$ cat src/rtl/if_fetch_stage.sv
// IF stage of the P5 MIPS pipeline: PC register, req/ack fetch, IF/ID register.
// Define FETCH_ALIGN_CHK_EN to trap misaligned PCs (adds the ifid_adel port).
module if_fetch_stage #(
  parameter logic [31:0] RESET_PC = 32'h0000_3000,
  parameter logic [31:0] NOP_WORD = 32'h0000_0000
) (
  input  logic        clk,
  input  logic        reset,
  input  logic [31:0] npc_in,
  input  logic        pc_sel,
  input  logic        stall,
  output logic        im_req,
  output logic [31:0] im_addr,
  input  logic        im_ack,
  input  logic [31:0] im_rdata,
  output logic [31:0] ifid_instr,
  output logic [31:0] ifid_pc4,
  output logic        ifid_valid
`ifdef FETCH_ALIGN_CHK_EN
  ,
  output logic        ifid_adel
`endif
);

  typedef enum logic {S_REQ, S_HELD} state_t;

  state_t      state_q, state_d;
  logic [31:0] pc_q, pc_d;
  logic [31:0] instr_q, instr_d;
  logic [31:0] pc4_q, pc4_d;
  logic        valid_q, valid_d;
  logic [31:0] hold_q, hold_d;
  logic [31:0] redir_q, redir_d;
  logic        redir_full_q, redir_full_d;

  logic [31:0] pc_plus4;
  logic [31:0] live_tgt, buf_tgt, next_pc;
  logic        live_redir, misalign, fetch_ok;
  logic [31:0] fetch_word;
  logic        deliver_live, deliver_hold, bubble, capture_hold, pc_upd;

  assign pc_plus4   = pc_q + 32'd4;
  assign live_redir = pc_sel & ~stall & valid_q;

`ifdef FETCH_ALIGN_CHK_EN
  assign misalign = (pc_q[1:0] != 2'b00);
  assign live_tgt = npc_in;
  assign buf_tgt  = redir_q;
`else
  assign misalign = 1'b0;
  assign live_tgt = npc_in  & 32'hFFFF_FFFC;
  assign buf_tgt  = redir_q & 32'hFFFF_FFFC;
`endif

  // A misaligned PC is serviced locally as an instant NOP fetch, never reaching memory.
  assign fetch_ok   = im_ack | misalign;
  assign fetch_word = misalign ? NOP_WORD : im_rdata;

  assign im_req  = reset & (state_q == S_REQ) & ~misalign;
  assign im_addr = pc_q;

  assign ifid_instr = instr_q;
  assign ifid_pc4   = pc4_q;
  assign ifid_valid = valid_q;

  always_comb begin
    if (live_redir)        next_pc = live_tgt;
    else if (redir_full_q) next_pc = buf_tgt;
    else                   next_pc = pc_plus4;
  end

  always_comb begin
    state_d      = state_q;
    pc_d         = pc_q;
    instr_d      = instr_q;
    pc4_d        = pc4_q;
    valid_d      = valid_q;
    hold_d       = hold_q;
    redir_d      = redir_q;
    redir_full_d = redir_full_q;
    deliver_live = 1'b0;
    deliver_hold = 1'b0;
    bubble       = 1'b0;
    capture_hold = 1'b0;

    unique case (state_q)
      S_REQ: begin
        if (fetch_ok && !stall) begin
          deliver_live = 1'b1;
          instr_d      = fetch_word;
          pc4_d        = pc_plus4;
          valid_d      = 1'b1;
        end else if (fetch_ok) begin
          capture_hold = 1'b1;
          hold_d       = fetch_word;
          state_d      = S_HELD;
        end else if (!stall) begin
          bubble  = 1'b1;
          instr_d = NOP_WORD;
          valid_d = 1'b0;
        end
      end
      S_HELD: begin
        if (!stall) begin
          deliver_hold = 1'b1;
          instr_d      = hold_q;
          pc4_d        = pc_plus4;
          valid_d      = 1'b1;
          state_d      = S_REQ;
        end
      end
      default: state_d = S_REQ;
    endcase

    pc_upd = deliver_live | deliver_hold;

    // A branch that leaves ID before its delay slot is fetched parks its target here.
    if (pc_upd) begin
      pc_d         = next_pc;
      redir_full_d = 1'b0;
    end else if (live_redir) begin
      redir_d      = npc_in;
      redir_full_d = 1'b1;
    end
  end

  always_ff @(posedge clk or negedge reset) begin
    if (!reset) begin
      state_q      <= S_REQ;
      pc_q         <= RESET_PC;
      instr_q      <= NOP_WORD;
      pc4_q        <= '0;
      valid_q      <= 1'b0;
      hold_q       <= '0;
      redir_q      <= '0;
      redir_full_q <= 1'b0;
    end else begin
      state_q      <= state_d;
      pc_q         <= pc_d;
      instr_q      <= instr_d;
      pc4_q        <= pc4_d;
      valid_q      <= valid_d;
      hold_q       <= hold_d;
      redir_q      <= redir_d;
      redir_full_q <= redir_full_d;
    end
  end

`ifdef FETCH_ALIGN_CHK_EN
  logic adel_q, adel_d;
  logic hold_adel_q, hold_adel_d;

  always_comb begin
    adel_d      = adel_q;
    hold_adel_d = hold_adel_q;
    if (deliver_live)      adel_d = misalign;
    else if (deliver_hold) adel_d = hold_adel_q;
    else if (bubble)       adel_d = 1'b0;
    if (capture_hold)      hold_adel_d = misalign;
  end

  always_ff @(posedge clk or negedge reset) begin
    if (!reset) begin
      adel_q      <= 1'b0;
      hold_adel_q <= 1'b0;
    end else begin
      adel_q      <= adel_d;
      hold_adel_q <= hold_adel_d;
    end
  end

  assign ifid_adel = adel_q;
`endif

endmodule
$ cat config.mk
export PLATFORM = asap7
export DESIGN_NAME = if_fetch_stage
export DESIGN_NICKNAME = d
export VERILOG_FILES = /design/src/rtl/if_fetch_stage.sv
export SDC_FILE = /design/constraint.sdc
export NUM_CORES = 1
export LEC_CHECK = 0
export ABC_AREA = 0
export ABC_CLOCK_PERIOD_IN_PS = 305
export BUFFER_PORTS_ARGS = -buffer_cell BUFx2_ASAP7_75t_R
export CAP_MARGIN = 10
export CORE_AREA = 1.5 1.5 16.8 17
export CORNER = TC
export CTS_CLUSTER_DIAMETER = 50
export DETAILED_ROUTE_END_ITERATION = 12
export DIE_AREA = 0 0 18.3 18.5
export PLACE_DENSITY = 0.8
export REMOVE_ABC_BUFFERS = 1
export SLEW_MARGIN = 10
export SYNTH_ARGS = -nofsm -noshare
export SYNTH_HDL_FRONTEND = slang
export SYNTH_SLANG_ARGS = --single-unit
$ cat constraint.sdc
# times in ps, capacitances in fF
create_clock -name clk -period 305 [get_ports clk]
set_input_delay 30.5 -clock clk [delete_from_list [all_inputs] [get_ports clk]]
set_output_delay 30.5 -clock clk [all_outputs]
set_load 1 [all_outputs]
==> results of run 1 <==
sequential cells by signal, indices dropped and copies added (netlist names):
register      flops
ifid_valid        1
im_addr          30
redir_full_q      1
state_q           1
ifid_instr       32
redir_q          30
ifid_pc4         30
hold_q           32
cells in the mapped netlist, drive strengths merged:
| cell type | count |
|---|---|
| DFFASRHQN | 157 |
| INV | 136 |
| AO21 | 125 |
| NOR2 | 87 |
| OA21 | 56 |
| BUF | 55 |
| AND2 | 36 |
| AO221 | 34 |
| OR3 | 21 |
| XNOR2 | 20 |
| NAND2 | 16 |
| OR4 | 13 |
| OA211 | 11 |
| OA222 | 8 |
| OAI21 | 8 |
| AND3 | 7 |
| OR2 | 7 |
| AOI22 | 5 |
| AOI21 | 4 |
| OA22 | 4 |
| AO32 | 2 |
| AND4 | 1 |
| AND5 | 1 |
| AO22 | 1 |
| OR5 | 1 |
| TIEHI | 1 |
| TIELO | 1 |
| XOR2 | 1 |
metrics by stage:
stage | hold slack [ps] | total power, uW | cell area [sq um]
floorplan | 3.83 | 1270 | 120
global placement | 56.0 | 1500 | 141
detailed placement | 56.4 | 1510 | 141
CTS | 0.0703 | 2090 | 158
global route | 0.00569 | 2180 | 161
finish | -1.91 | 2120 | 161
how the worst max path moves through the flow:
stage,cells past startpoint,slack [ps],to
2_1_floorplan,5,-205,redir_q[10]
3_3_place_gp,6,-5,im_addr[22]
3_5_place_dp,6,-8,im_addr[22]
4_1_cts,6,-4,im_addr[23]
5_1_grt,6,-18,im_addr[23]
6_report,6,-9,im_addr[23]
layout make-up:
class	count	area [sq um]	area share, %
repair buffers	413	31.8	19.8
tie cells	161	7.04	4.38
clock inverters	13	1.55	0.962
well taps	112	3.27	2.03
inverters	136	5.95	3.70
clock buffers	19	3.72	2.31
flip-flops and latches	157	59.5	37.0
multi-input cells	469	47.9	29.8
logic make-up after synthesis:
logic type | share of synthesized area (%)
and+or+nand+nor | 14.4
other | 0.0745
DFF | 50.7
xor gates and xnor gates | 2.93
AOI/OAI and AO/OA | 23.4
buffers and inverters | 8.54
tightest hold or removal path: stages:
cell and delay, ps:
BUFx2 13, BUFx4 25, BUFx3 54
power by group through the flow:
stage	Clock (uW)	Combinational, uW	Sequential, uW
after floorplan	0	457	809
after global placement	0	703	795
after detailed placement	0	711	797
after CTS	542	765	786
after global routing	564	825	793
final	543	785	786
what timing repair did:
item | 4_1_cts | 5_1_grt
pin swaps | 5 | 9
hold endpoints to repair | 272 | 35
setup endpoints to repair | 7 | 16
hold buffers | 159 | 31
setup buffers | 2 | 7
gates resized for setup | 1 | 4
layer usage:
| metal | vias up | GRT usage (%) |
|---|---|---|
| M1 | 3617 | - |
| M2 | 5365 | 23.3 |
| M3 | 869 | 20.5 |
| M4 | 97 | 4.14 |
| M5 | 0 | 2.17 |
| M6 | 0 | 0 |
| M7 | - | 0 |
==> results.md, run 1 <==
- M3 WL post-DR: 1450 um
- Largest cells by area after synthesis: DFFASRHQNx1 (51%), AO21x1 (9.1%), NOR2x1 (6.5%), INVx1 (5.1%), OA21x2 (4.9%)
- Core ar.: 231 sq um
- Post-Syn Instances: 819
- Comb pwr share: 37.1%
- Antenna Nets Post-Route: 0
- Num CTS Buffers: 17
- Period utilisation layout: 103%
- Max-Cap Viols: 0
- WS Path Type: reg2reg
- Full die area: 339 sq um
- DR vias: 9948
- Max Clk Rate: 3190 MHz
- Vias in the first global route: 9049
- Commonest non-fill, non-tap cells in the layout: BUFx2 (349), DFFASRHQNx1 (157), TIEHIx1 (157)
- Port Buf Inserts: 160
- Largest net degree at the start of global routing: 76
- Post-placement cell count: 1250
- Crit-path max cell delay: 63 ps
- Yosys reg bits: 157
- CTS tree: done
- I/O pin count: 167
- Top cell type's share of synthesized area: 50.7%
- CTS max path bufs: 2
- Critical Path AT: 376 ps
- Unique masters post-synth: 31
- Area leader, netlist: DFFASRHQNx1
- P_leak: 0.109 uW
- Internal: 1410 uW
- Worst-Margin Slew: 199 ps
- Post-route insts no fill: 1480
- GP Congestion: 0.585
- Nets: 1424
- Die X: 18.3 um
- Final hold violation count: 2
- Pwr per Cell Area: 13200 mW/mm^2
- Slack of the worst reg-to-reg path: -9 ps
- First-pass GRT wire length: 4570 um
- Setup Total Neg Slack: -27.4 ps
- Vias per Instance: 6.72
- Rel. slew slack: 37.7%
- Switch share: 33.3%
- H-tree depth: 4
- Setup violations, final: 6
- CP Launch Point: im_addr[2]
- CP max FO: 5
- Fin Hold WS: -1.91 ps
- Slowest-stage cell, CP: OR5x1
- Die height: 18.5 um
- Share of layout cells above drive strength 1: 43.1%
- Worst hold-check path type: in2async
- Final worst path period need: 314 ps
- M4 Routed Length: 438 um
- Sequential area share after synthesis: 50.7%
- Worst Reg-to-Reg Cells: 6
- Synth-to-Final Area Change: 36.9%
- Commonest non-fill, non-tap cell in the layout: BUFx2
- Unrepaired setup endpoints after global routing: true
- Starting DRC count in detailed routing: 272
- Final wirelength: 2960 um
- Final Worst Setup Slack: -8.66 ps
- M2 WL: 994 um
- Pre-antenna DRT Iters: 5
- Highest routed layer: M5
- Clock power share: 25.7%
- Global Route Usage Sum: 10.2%
- Remaining Overflow, GRT: 0
- Reg-to-reg startpoint: im_addr[2]
- Clock skew: 11.6 ps
- Critical-path cell list: OR5x1, OR2x2, OR3x1, OR4x1, AOI21x1, OA21x2
- CP top delay family: simple AND/OR/NAND/NOR gates
- Fill cells: 1142
- Clk sinks: 157
- Post-Syn Area: 117 sq um
- CTS clk-pin slew, worst paths: 19 ps
- Final design utilization: 69.6%
- Violated checks: hold timing, setup timing
- RR Endpoint: im_addr[23]
- Synthesized area per cell: 0.143 sq um
- Outcome: complete, but fails checks
- Crit path launch type: flop
- Flop pwr share: 37.2%
- Initial Utilization: 50.8%
- Syn. warnings: 1
- Worst Path Required: 367 ps
- Skew-Pair Late Insertion Delay: 89 ps
- ANT cells: 0
- Num rows: 56
- Psw: 705 uW
- Drt wl/cell: 2.00 um
- Worst Path Buf+Inv: 0
- Hpwl dp: 1950 um
- Dpl ws: -7.76 ps
- # DRC: 0
- VDD IR-drop max: 5300 uV
- Clock Root Buffer: BUFx4
- Max Slew Vio Count: 0
- Crit. End Element: flop
Note: power is estimated with default switching activity, not from simulation.
==> run 2, diff against run 1 <==
--- a/config.mk
+++ b/config.mk
@@ -14,7 +14,7 @@
 export CTS_CLUSTER_DIAMETER = 50
 export DETAILED_ROUTE_END_ITERATION = 12
 export DIE_AREA = 0 0 18.3 18.5
-export PLACE_DENSITY = 0.8
+export PLACE_DENSITY = 0.81
 export REMOVE_ABC_BUFFERS = 1
 export SLEW_MARGIN = 10
 export SYNTH_ARGS = -nofsm -noshare
==> results.md, run 2 (same netlist as run 1, synthesis figures left out) <==
- Period utilisation layout: 102%
- Crit. End Element: flop
- Die X: 18.3 um
- Crit-path max cell delay: 64 ps
- # DRC: 0
- Max-Cap Viols: 0
- Full die area: 339 sq um
- Commonest non-fill, non-tap cell in the layout: BUFx2
- Worst Hold Path EP: ifid_instr[20]
- Commonest non-fill, non-tap cells in the layout: BUFx2 (342), DFFASRHQNx1 (157), TIEHIx1 (157)
- Post-placement cell count: 1246
- Final Worst Setup Slack: -7.41 ps
- Total power: 2080 uW
- Max Slew Vio Count: 0
- # Post-CTS Setup Buffers: 0
- Initial Utilization: 50.8%
- RR Endpoint: im_addr[17]
- Core ar.: 231 sq um
- Worst-Margin Slew: 153 ps
- Crit path launch type: flop
- I/O pin count: 167
- Critical Path AT: 376 ps
- Vias in the first global route: 8938
- Hpwl dp: 1910 um
- Global Route Usage Sum: 10.1%
- CTS clk-pin slew, worst paths: 19 ps
- Slack of the worst reg-to-reg path: -7 ps
- Unrepaired setup endpoints after global routing: true
- Worst hold-check path type: in2reg
- P_leak: 0.106 uW
- Final design utilization: 68.6%
- VDD IR-drop max: 4560 uV
- Slowest-stage cell, CP: OR5x1
- DR vias: 9784
- Clk sinks: 157
- Final hold violation count: 0
- ANT cells: 0
- Clock Root Buffer: BUFx4
- Post-route insts no fill: 1460
- Nets: 1405
- Final wirelength: 2910 um
- Die height: 18.5 um
- Num CTS Buffers: 17
- Hold path cells: 4
- Share of layout cells above drive strength 1: 42.1%
- Reg-to-reg startpoint: im_addr[9]
- Rel. slew slack: 52.1%
- Dpl ws: -4.53 ps
- CTS max path bufs: 2
- Critical-path cell list: OR5x1, OR2x2, OR3x1, XNOR2x2, AO21x1, OA222x2
- Largest net degree at the start of global routing: 72
- Skew-Pair Late Insertion Delay: 85 ps
- Starting DRC count in detailed routing: 279
- Port Buf Inserts: 160
- CTS tree: done
- CP max FO: 5
- Hold path start: im_rdata[20]
- H-tree depth: 4
- Max Clk Rate: 3200 MHz
- Pre-antenna DRT Iters: 5
- First-pass GRT wire length: 4500 um
- Worst Path Required: 368 ps
- Worst Reg-to-Reg Cells: 6
- Drt wl/cell: 2.00 um
- Final worst path period need: 312 ps
- Synth-to-Final Area Change: 35.1%
- Setup violations, final: 4
- Remaining Overflow, GRT: 0
- Clock skew: 6.21 ps
- Antenna Nets Post-Route: 0
- Pwr per Cell Area: 13100 mW/mm^2
- Fin Hold WS: 2.68 ps
- Outcome: complete, but fails checks
- GP Congestion: 0.586
- Violated checks: setup timing
- WS Path Type: reg2reg
- Vias per Instance: 6.70
- Num rows: 56
run 2: critical path, delay by kind of cell (launching register included):
family | cells | cell delay (ps)
compound gates | 2 | 53
flops | 1 | 60
xor+xnor | 1 | 36
simple gates | 3 | 142
run 2: layer usage:
metal / GRT usage [%] / routed length, um / part of all wire (%) / vias up
M7: 0 / 0 / 0 / -
M4: 4.74 / 460 / 16 / 104
M5: 2.04 / 85 / 2.9 / 0
M6: 0 / 0 / 0 / 0
M1: - / - / - / 3578
M3: 20.5 / 1420 / 49 / 861
M2: 22.1 / 945 / 32 / 5241
run 2: worst max path at each step:
stage / start / to / slack [ps] / cells after the start
after detailed placement: im_addr[9] / im_addr[22] / -5 / 6
after floorplan: state_q / redir_q[10] / -205 / 5
after global placement: im_addr[9] / im_addr[22] / -3 / 6
final: im_addr[9] / im_addr[17] / -7 / 6
after global routing: im_addr[9] / im_addr[17] / -14 / 6
after CTS: im_addr[9] / im_addr[17] / -5 / 6
run 2: stage by stage:
step | TNS [ps] | cell area, sq um
global placement | -3.13 | 140
CTS | -13.6 | 157
global route | -90.9 | 158
finish | -21.9 | 158
floorplan | -13206 | 120
detailed placement | -11.5 | 140
run 2: power breakdown:
part | total, uW | switching [uW] | internal [uW]
Combinational | 771 | 353 | 418
Clock | 523 | 252 | 270
Sequential | 785 | 79.7 | 706
Total | 2080 | 685 | 1390
run 2: what timing repair did:
action                                  4_1_cts  5_1_grt
gates resized for setup                       1        1
pin swaps                                     2        8
hold buffers                                166       17
cloned                                        0        0
endpoints found under the setup margin        6       16
endpoints found under the hold margin       149       20
run 2: cell type report:
type | instances | area (sq um)
clock buffer | 19 | 3.72
clock inverter | 12 | 1.28
fill | 1137 | 72.6
inverter | 136 | 5.95
multi-input combinational | 469 | 47.8
sequential | 157 | 59.5
tap | 112 | 3.27
tie | 161 | 7.04
timing repair buffer | 394 | 30.0
==> run 3, diff against run 2 <==
--- a/config.mk
+++ b/config.mk
@@ -9,14 +9,15 @@
 export ABC_CLOCK_PERIOD_IN_PS = 305
 export BUFFER_PORTS_ARGS = -buffer_cell BUFx2_ASAP7_75t_R
 export CAP_MARGIN = 10
-export CORE_AREA = 1.5 1.5 16.8 17
+export CORE_AREA = 1.2 1.2 16.5 16.7
 export CORNER = TC
 export CTS_CLUSTER_DIAMETER = 50
 export DETAILED_ROUTE_END_ITERATION = 12
-export DIE_AREA = 0 0 18.3 18.5
+export DIE_AREA = 0 0 17.7 17.9
 export PLACE_DENSITY = 0.81
 export REMOVE_ABC_BUFFERS = 1
 export SLEW_MARGIN = 10
 export SYNTH_ARGS = -nofsm -noshare
 export SYNTH_HDL_FRONTEND = slang
 export SYNTH_SLANG_ARGS = --single-unit
+export TNS_END_PERCENT = 50
==> results.md, run 3 (same netlist as run 1, synthesis figures left out) <==
- Register area: 59.5 sq um
- Crit path launch type: flop
- Num rows: 56
- Setup violations, final: 6
- Highest routed layer: M5
- Critical-path cell list: OR5x1, OR2x2, OR3x1, OR4x1, AOI21x1, OA21x2
- Nets: 1413
- GP Congestion: 0.557
- Slack of the worst reg-to-reg path: -8 ps
- Violated checks: setup timing
- Hpwl dp: 1910 um
- Max-Cap Viols: 0
- CTS tree: done
- M4 Routed Length: 405 um
- CTS max path bufs: 2
- Pwr per Cell Area: 13200 mW/mm^2
- Worst Path Required: 369 ps
- P_leak: 0.107 uW
- Commonest non-fill, non-tap cells in the layout: BUFx2 (345), DFFASRHQNx1 (157), TIEHIx1 (157)
- Vias in the first global route: 9235
- Die X: 17.7 um
- Crit. End Element: flop
- Max Slew Vio Count: 0
- ANT cells: 0
- Clock Root Buffer: BUFx4
- Clock skew: 6.64 ps
- I/O pin count: 167
- Port Buf Inserts: 160
- Rel. slew slack: 50.4%
- Drt wl/cell: 2.00 um
- Final worst path period need: 313 ps
- H-tree depth: 4
- Unrepaired setup endpoints after global routing: true
- Final Worst Setup Slack: -7.56 ps
- Core ar.: 230 sq um
- Num CTS Buffers: 17
- Final hold violation count: 0
- Placed Area: 140 sq um
- Largest net degree at the start of global routing: 67
- Global Route Usage Sum: 11.0%
- Clk sinks: 157
- Critical Path AT: 376 ps
- Starting DRC count in detailed routing: 274
- Final wirelength: 2940 um
- M3 WL post-DR: 1490 um
- M2 WL: 960 um
- Pre-antenna DRT Iters: 4
- Full die area: 317 sq um
- Skew-Pair Late Insertion Delay: 85 ps
- Finished Cell Area: 160 sq um
- VDD IR-drop max: 4850 uV
- Initial Utilization: 51.0%
- Worst hold-check path type: in2reg
- Period utilisation layout: 102%
- DR vias: 9805
- CP max FO: 5
- Worst-Margin Slew: 159 ps
- Worst Path Buf+Inv: 0
- Die height: 17.9 um
- CP top delay family: simple AND/OR/NAND/NOR gates
- WS Path Type: reg2reg
- Vias per Instance: 6.67
- Commonest non-fill, non-tap cell in the layout: BUFx2
- Fin Hold WS: 3.29 ps
- Share of layout cells above drive strength 1: 42.6%
- Fill cells: 1143
- Area of the multi-input gates: 47.9 sq um
- CTS clk-pin slew, worst paths: 17 ps
- First-pass GRT wire length: 4590 um
- Antenna Nets Post-Route: 0
- Slowest-stage cell, CP: OR5x1
- Synth-to-Final Area Change: 36.5%
- Outcome: complete, but fails checks
- Max Clk Rate: 3200 MHz
- Remaining Overflow, GRT: 0
- Crit-path max cell delay: 64 ps
- # DRC: 0
## run 3: cell types whose count changed in the layout (fill, tap and decap cells not counted), sizes merged
cell / delta
BUF: +7
CKINVDC: +3
INV: -1
## run 3: metal layers
layer | vias up | GRT usage, %
M1 | 3595 | -
M2 | 5273 | 24.1
M3 | 831 | 23.1
M4 | 106 | 4.19
M5 | 0 | 2.44
M6 | 0 | 0
M7 | - | 0
## run 3: where the power goes
part	total, uW	internal, uW	switching [uW]
clock	552	274	279
combinational	773	420	353
sequential	788	705	82.4
total	2110	1400	714
## run 3: final timing paths
| path | cells after the start | to | from |
|---|---|---|---|
| worst min-delay path | 4 | ifid_instr[24] | im_rdata[24] |
| min in group asynchronous | 4 | im_addr[18] | reset |
| worst max register to register | 6 | im_addr[23] | im_addr[9] |
| worst min register to register | 1 | im_addr[31] | im_addr[31] |
| worst max-delay path | 6 | im_addr[23] | im_addr[9] |
| max in group asynchronous | 4 | im_addr[12] | reset |
## run 3: through the flow
| step | util [%] | cells | setup TNS (ps) | setup slack [ps] | power [uW] |
|---|---|---|---|---|---|
| floorplan | - | 923 | -13206 | -205 | 1270 |
| global placement | 61.0 | 1249 | -3.45 | -3.45 | 1490 |
| detailed placement | 61.0 | 1249 | -7.96 | -4.69 | 1500 |
| CTS | 68.7 | 1444 | -16.0 | -5.50 | 2100 |
| global route | 69.6 | 1469 | -62.6 | -12.6 | 2180 |
| finish | 69.6 | 1469 | -23.2 | -7.56 | 2110 |
## run 3: final cells by class
class	count	share of cell area (%)
multi-input combinational	469	29.9
clock inverter	14	1.49
clock buffer	18	2.23
timing repair buffer	402	19.1
inverter	136	3.71
tap	112	2.04
tie	161	4.39
sequential	157	37.1
## run 3: tightest hold or removal path, cell delays in order
cell and delay [ps]:
BUFx2 15, BUFx2 18, AO221x1 23, OA21x2 16
## run 3: repair_timing
action / CTS / global route
hold endpoints to repair: 149 / 26
gates cloned: 0 / 0
endpoints found under the setup margin: 6 / 20
hold buffers: 162 / 24
pin swaps: 4 / 9
gates resized for setup: 1 / 3
setup buffers: 1 / 1
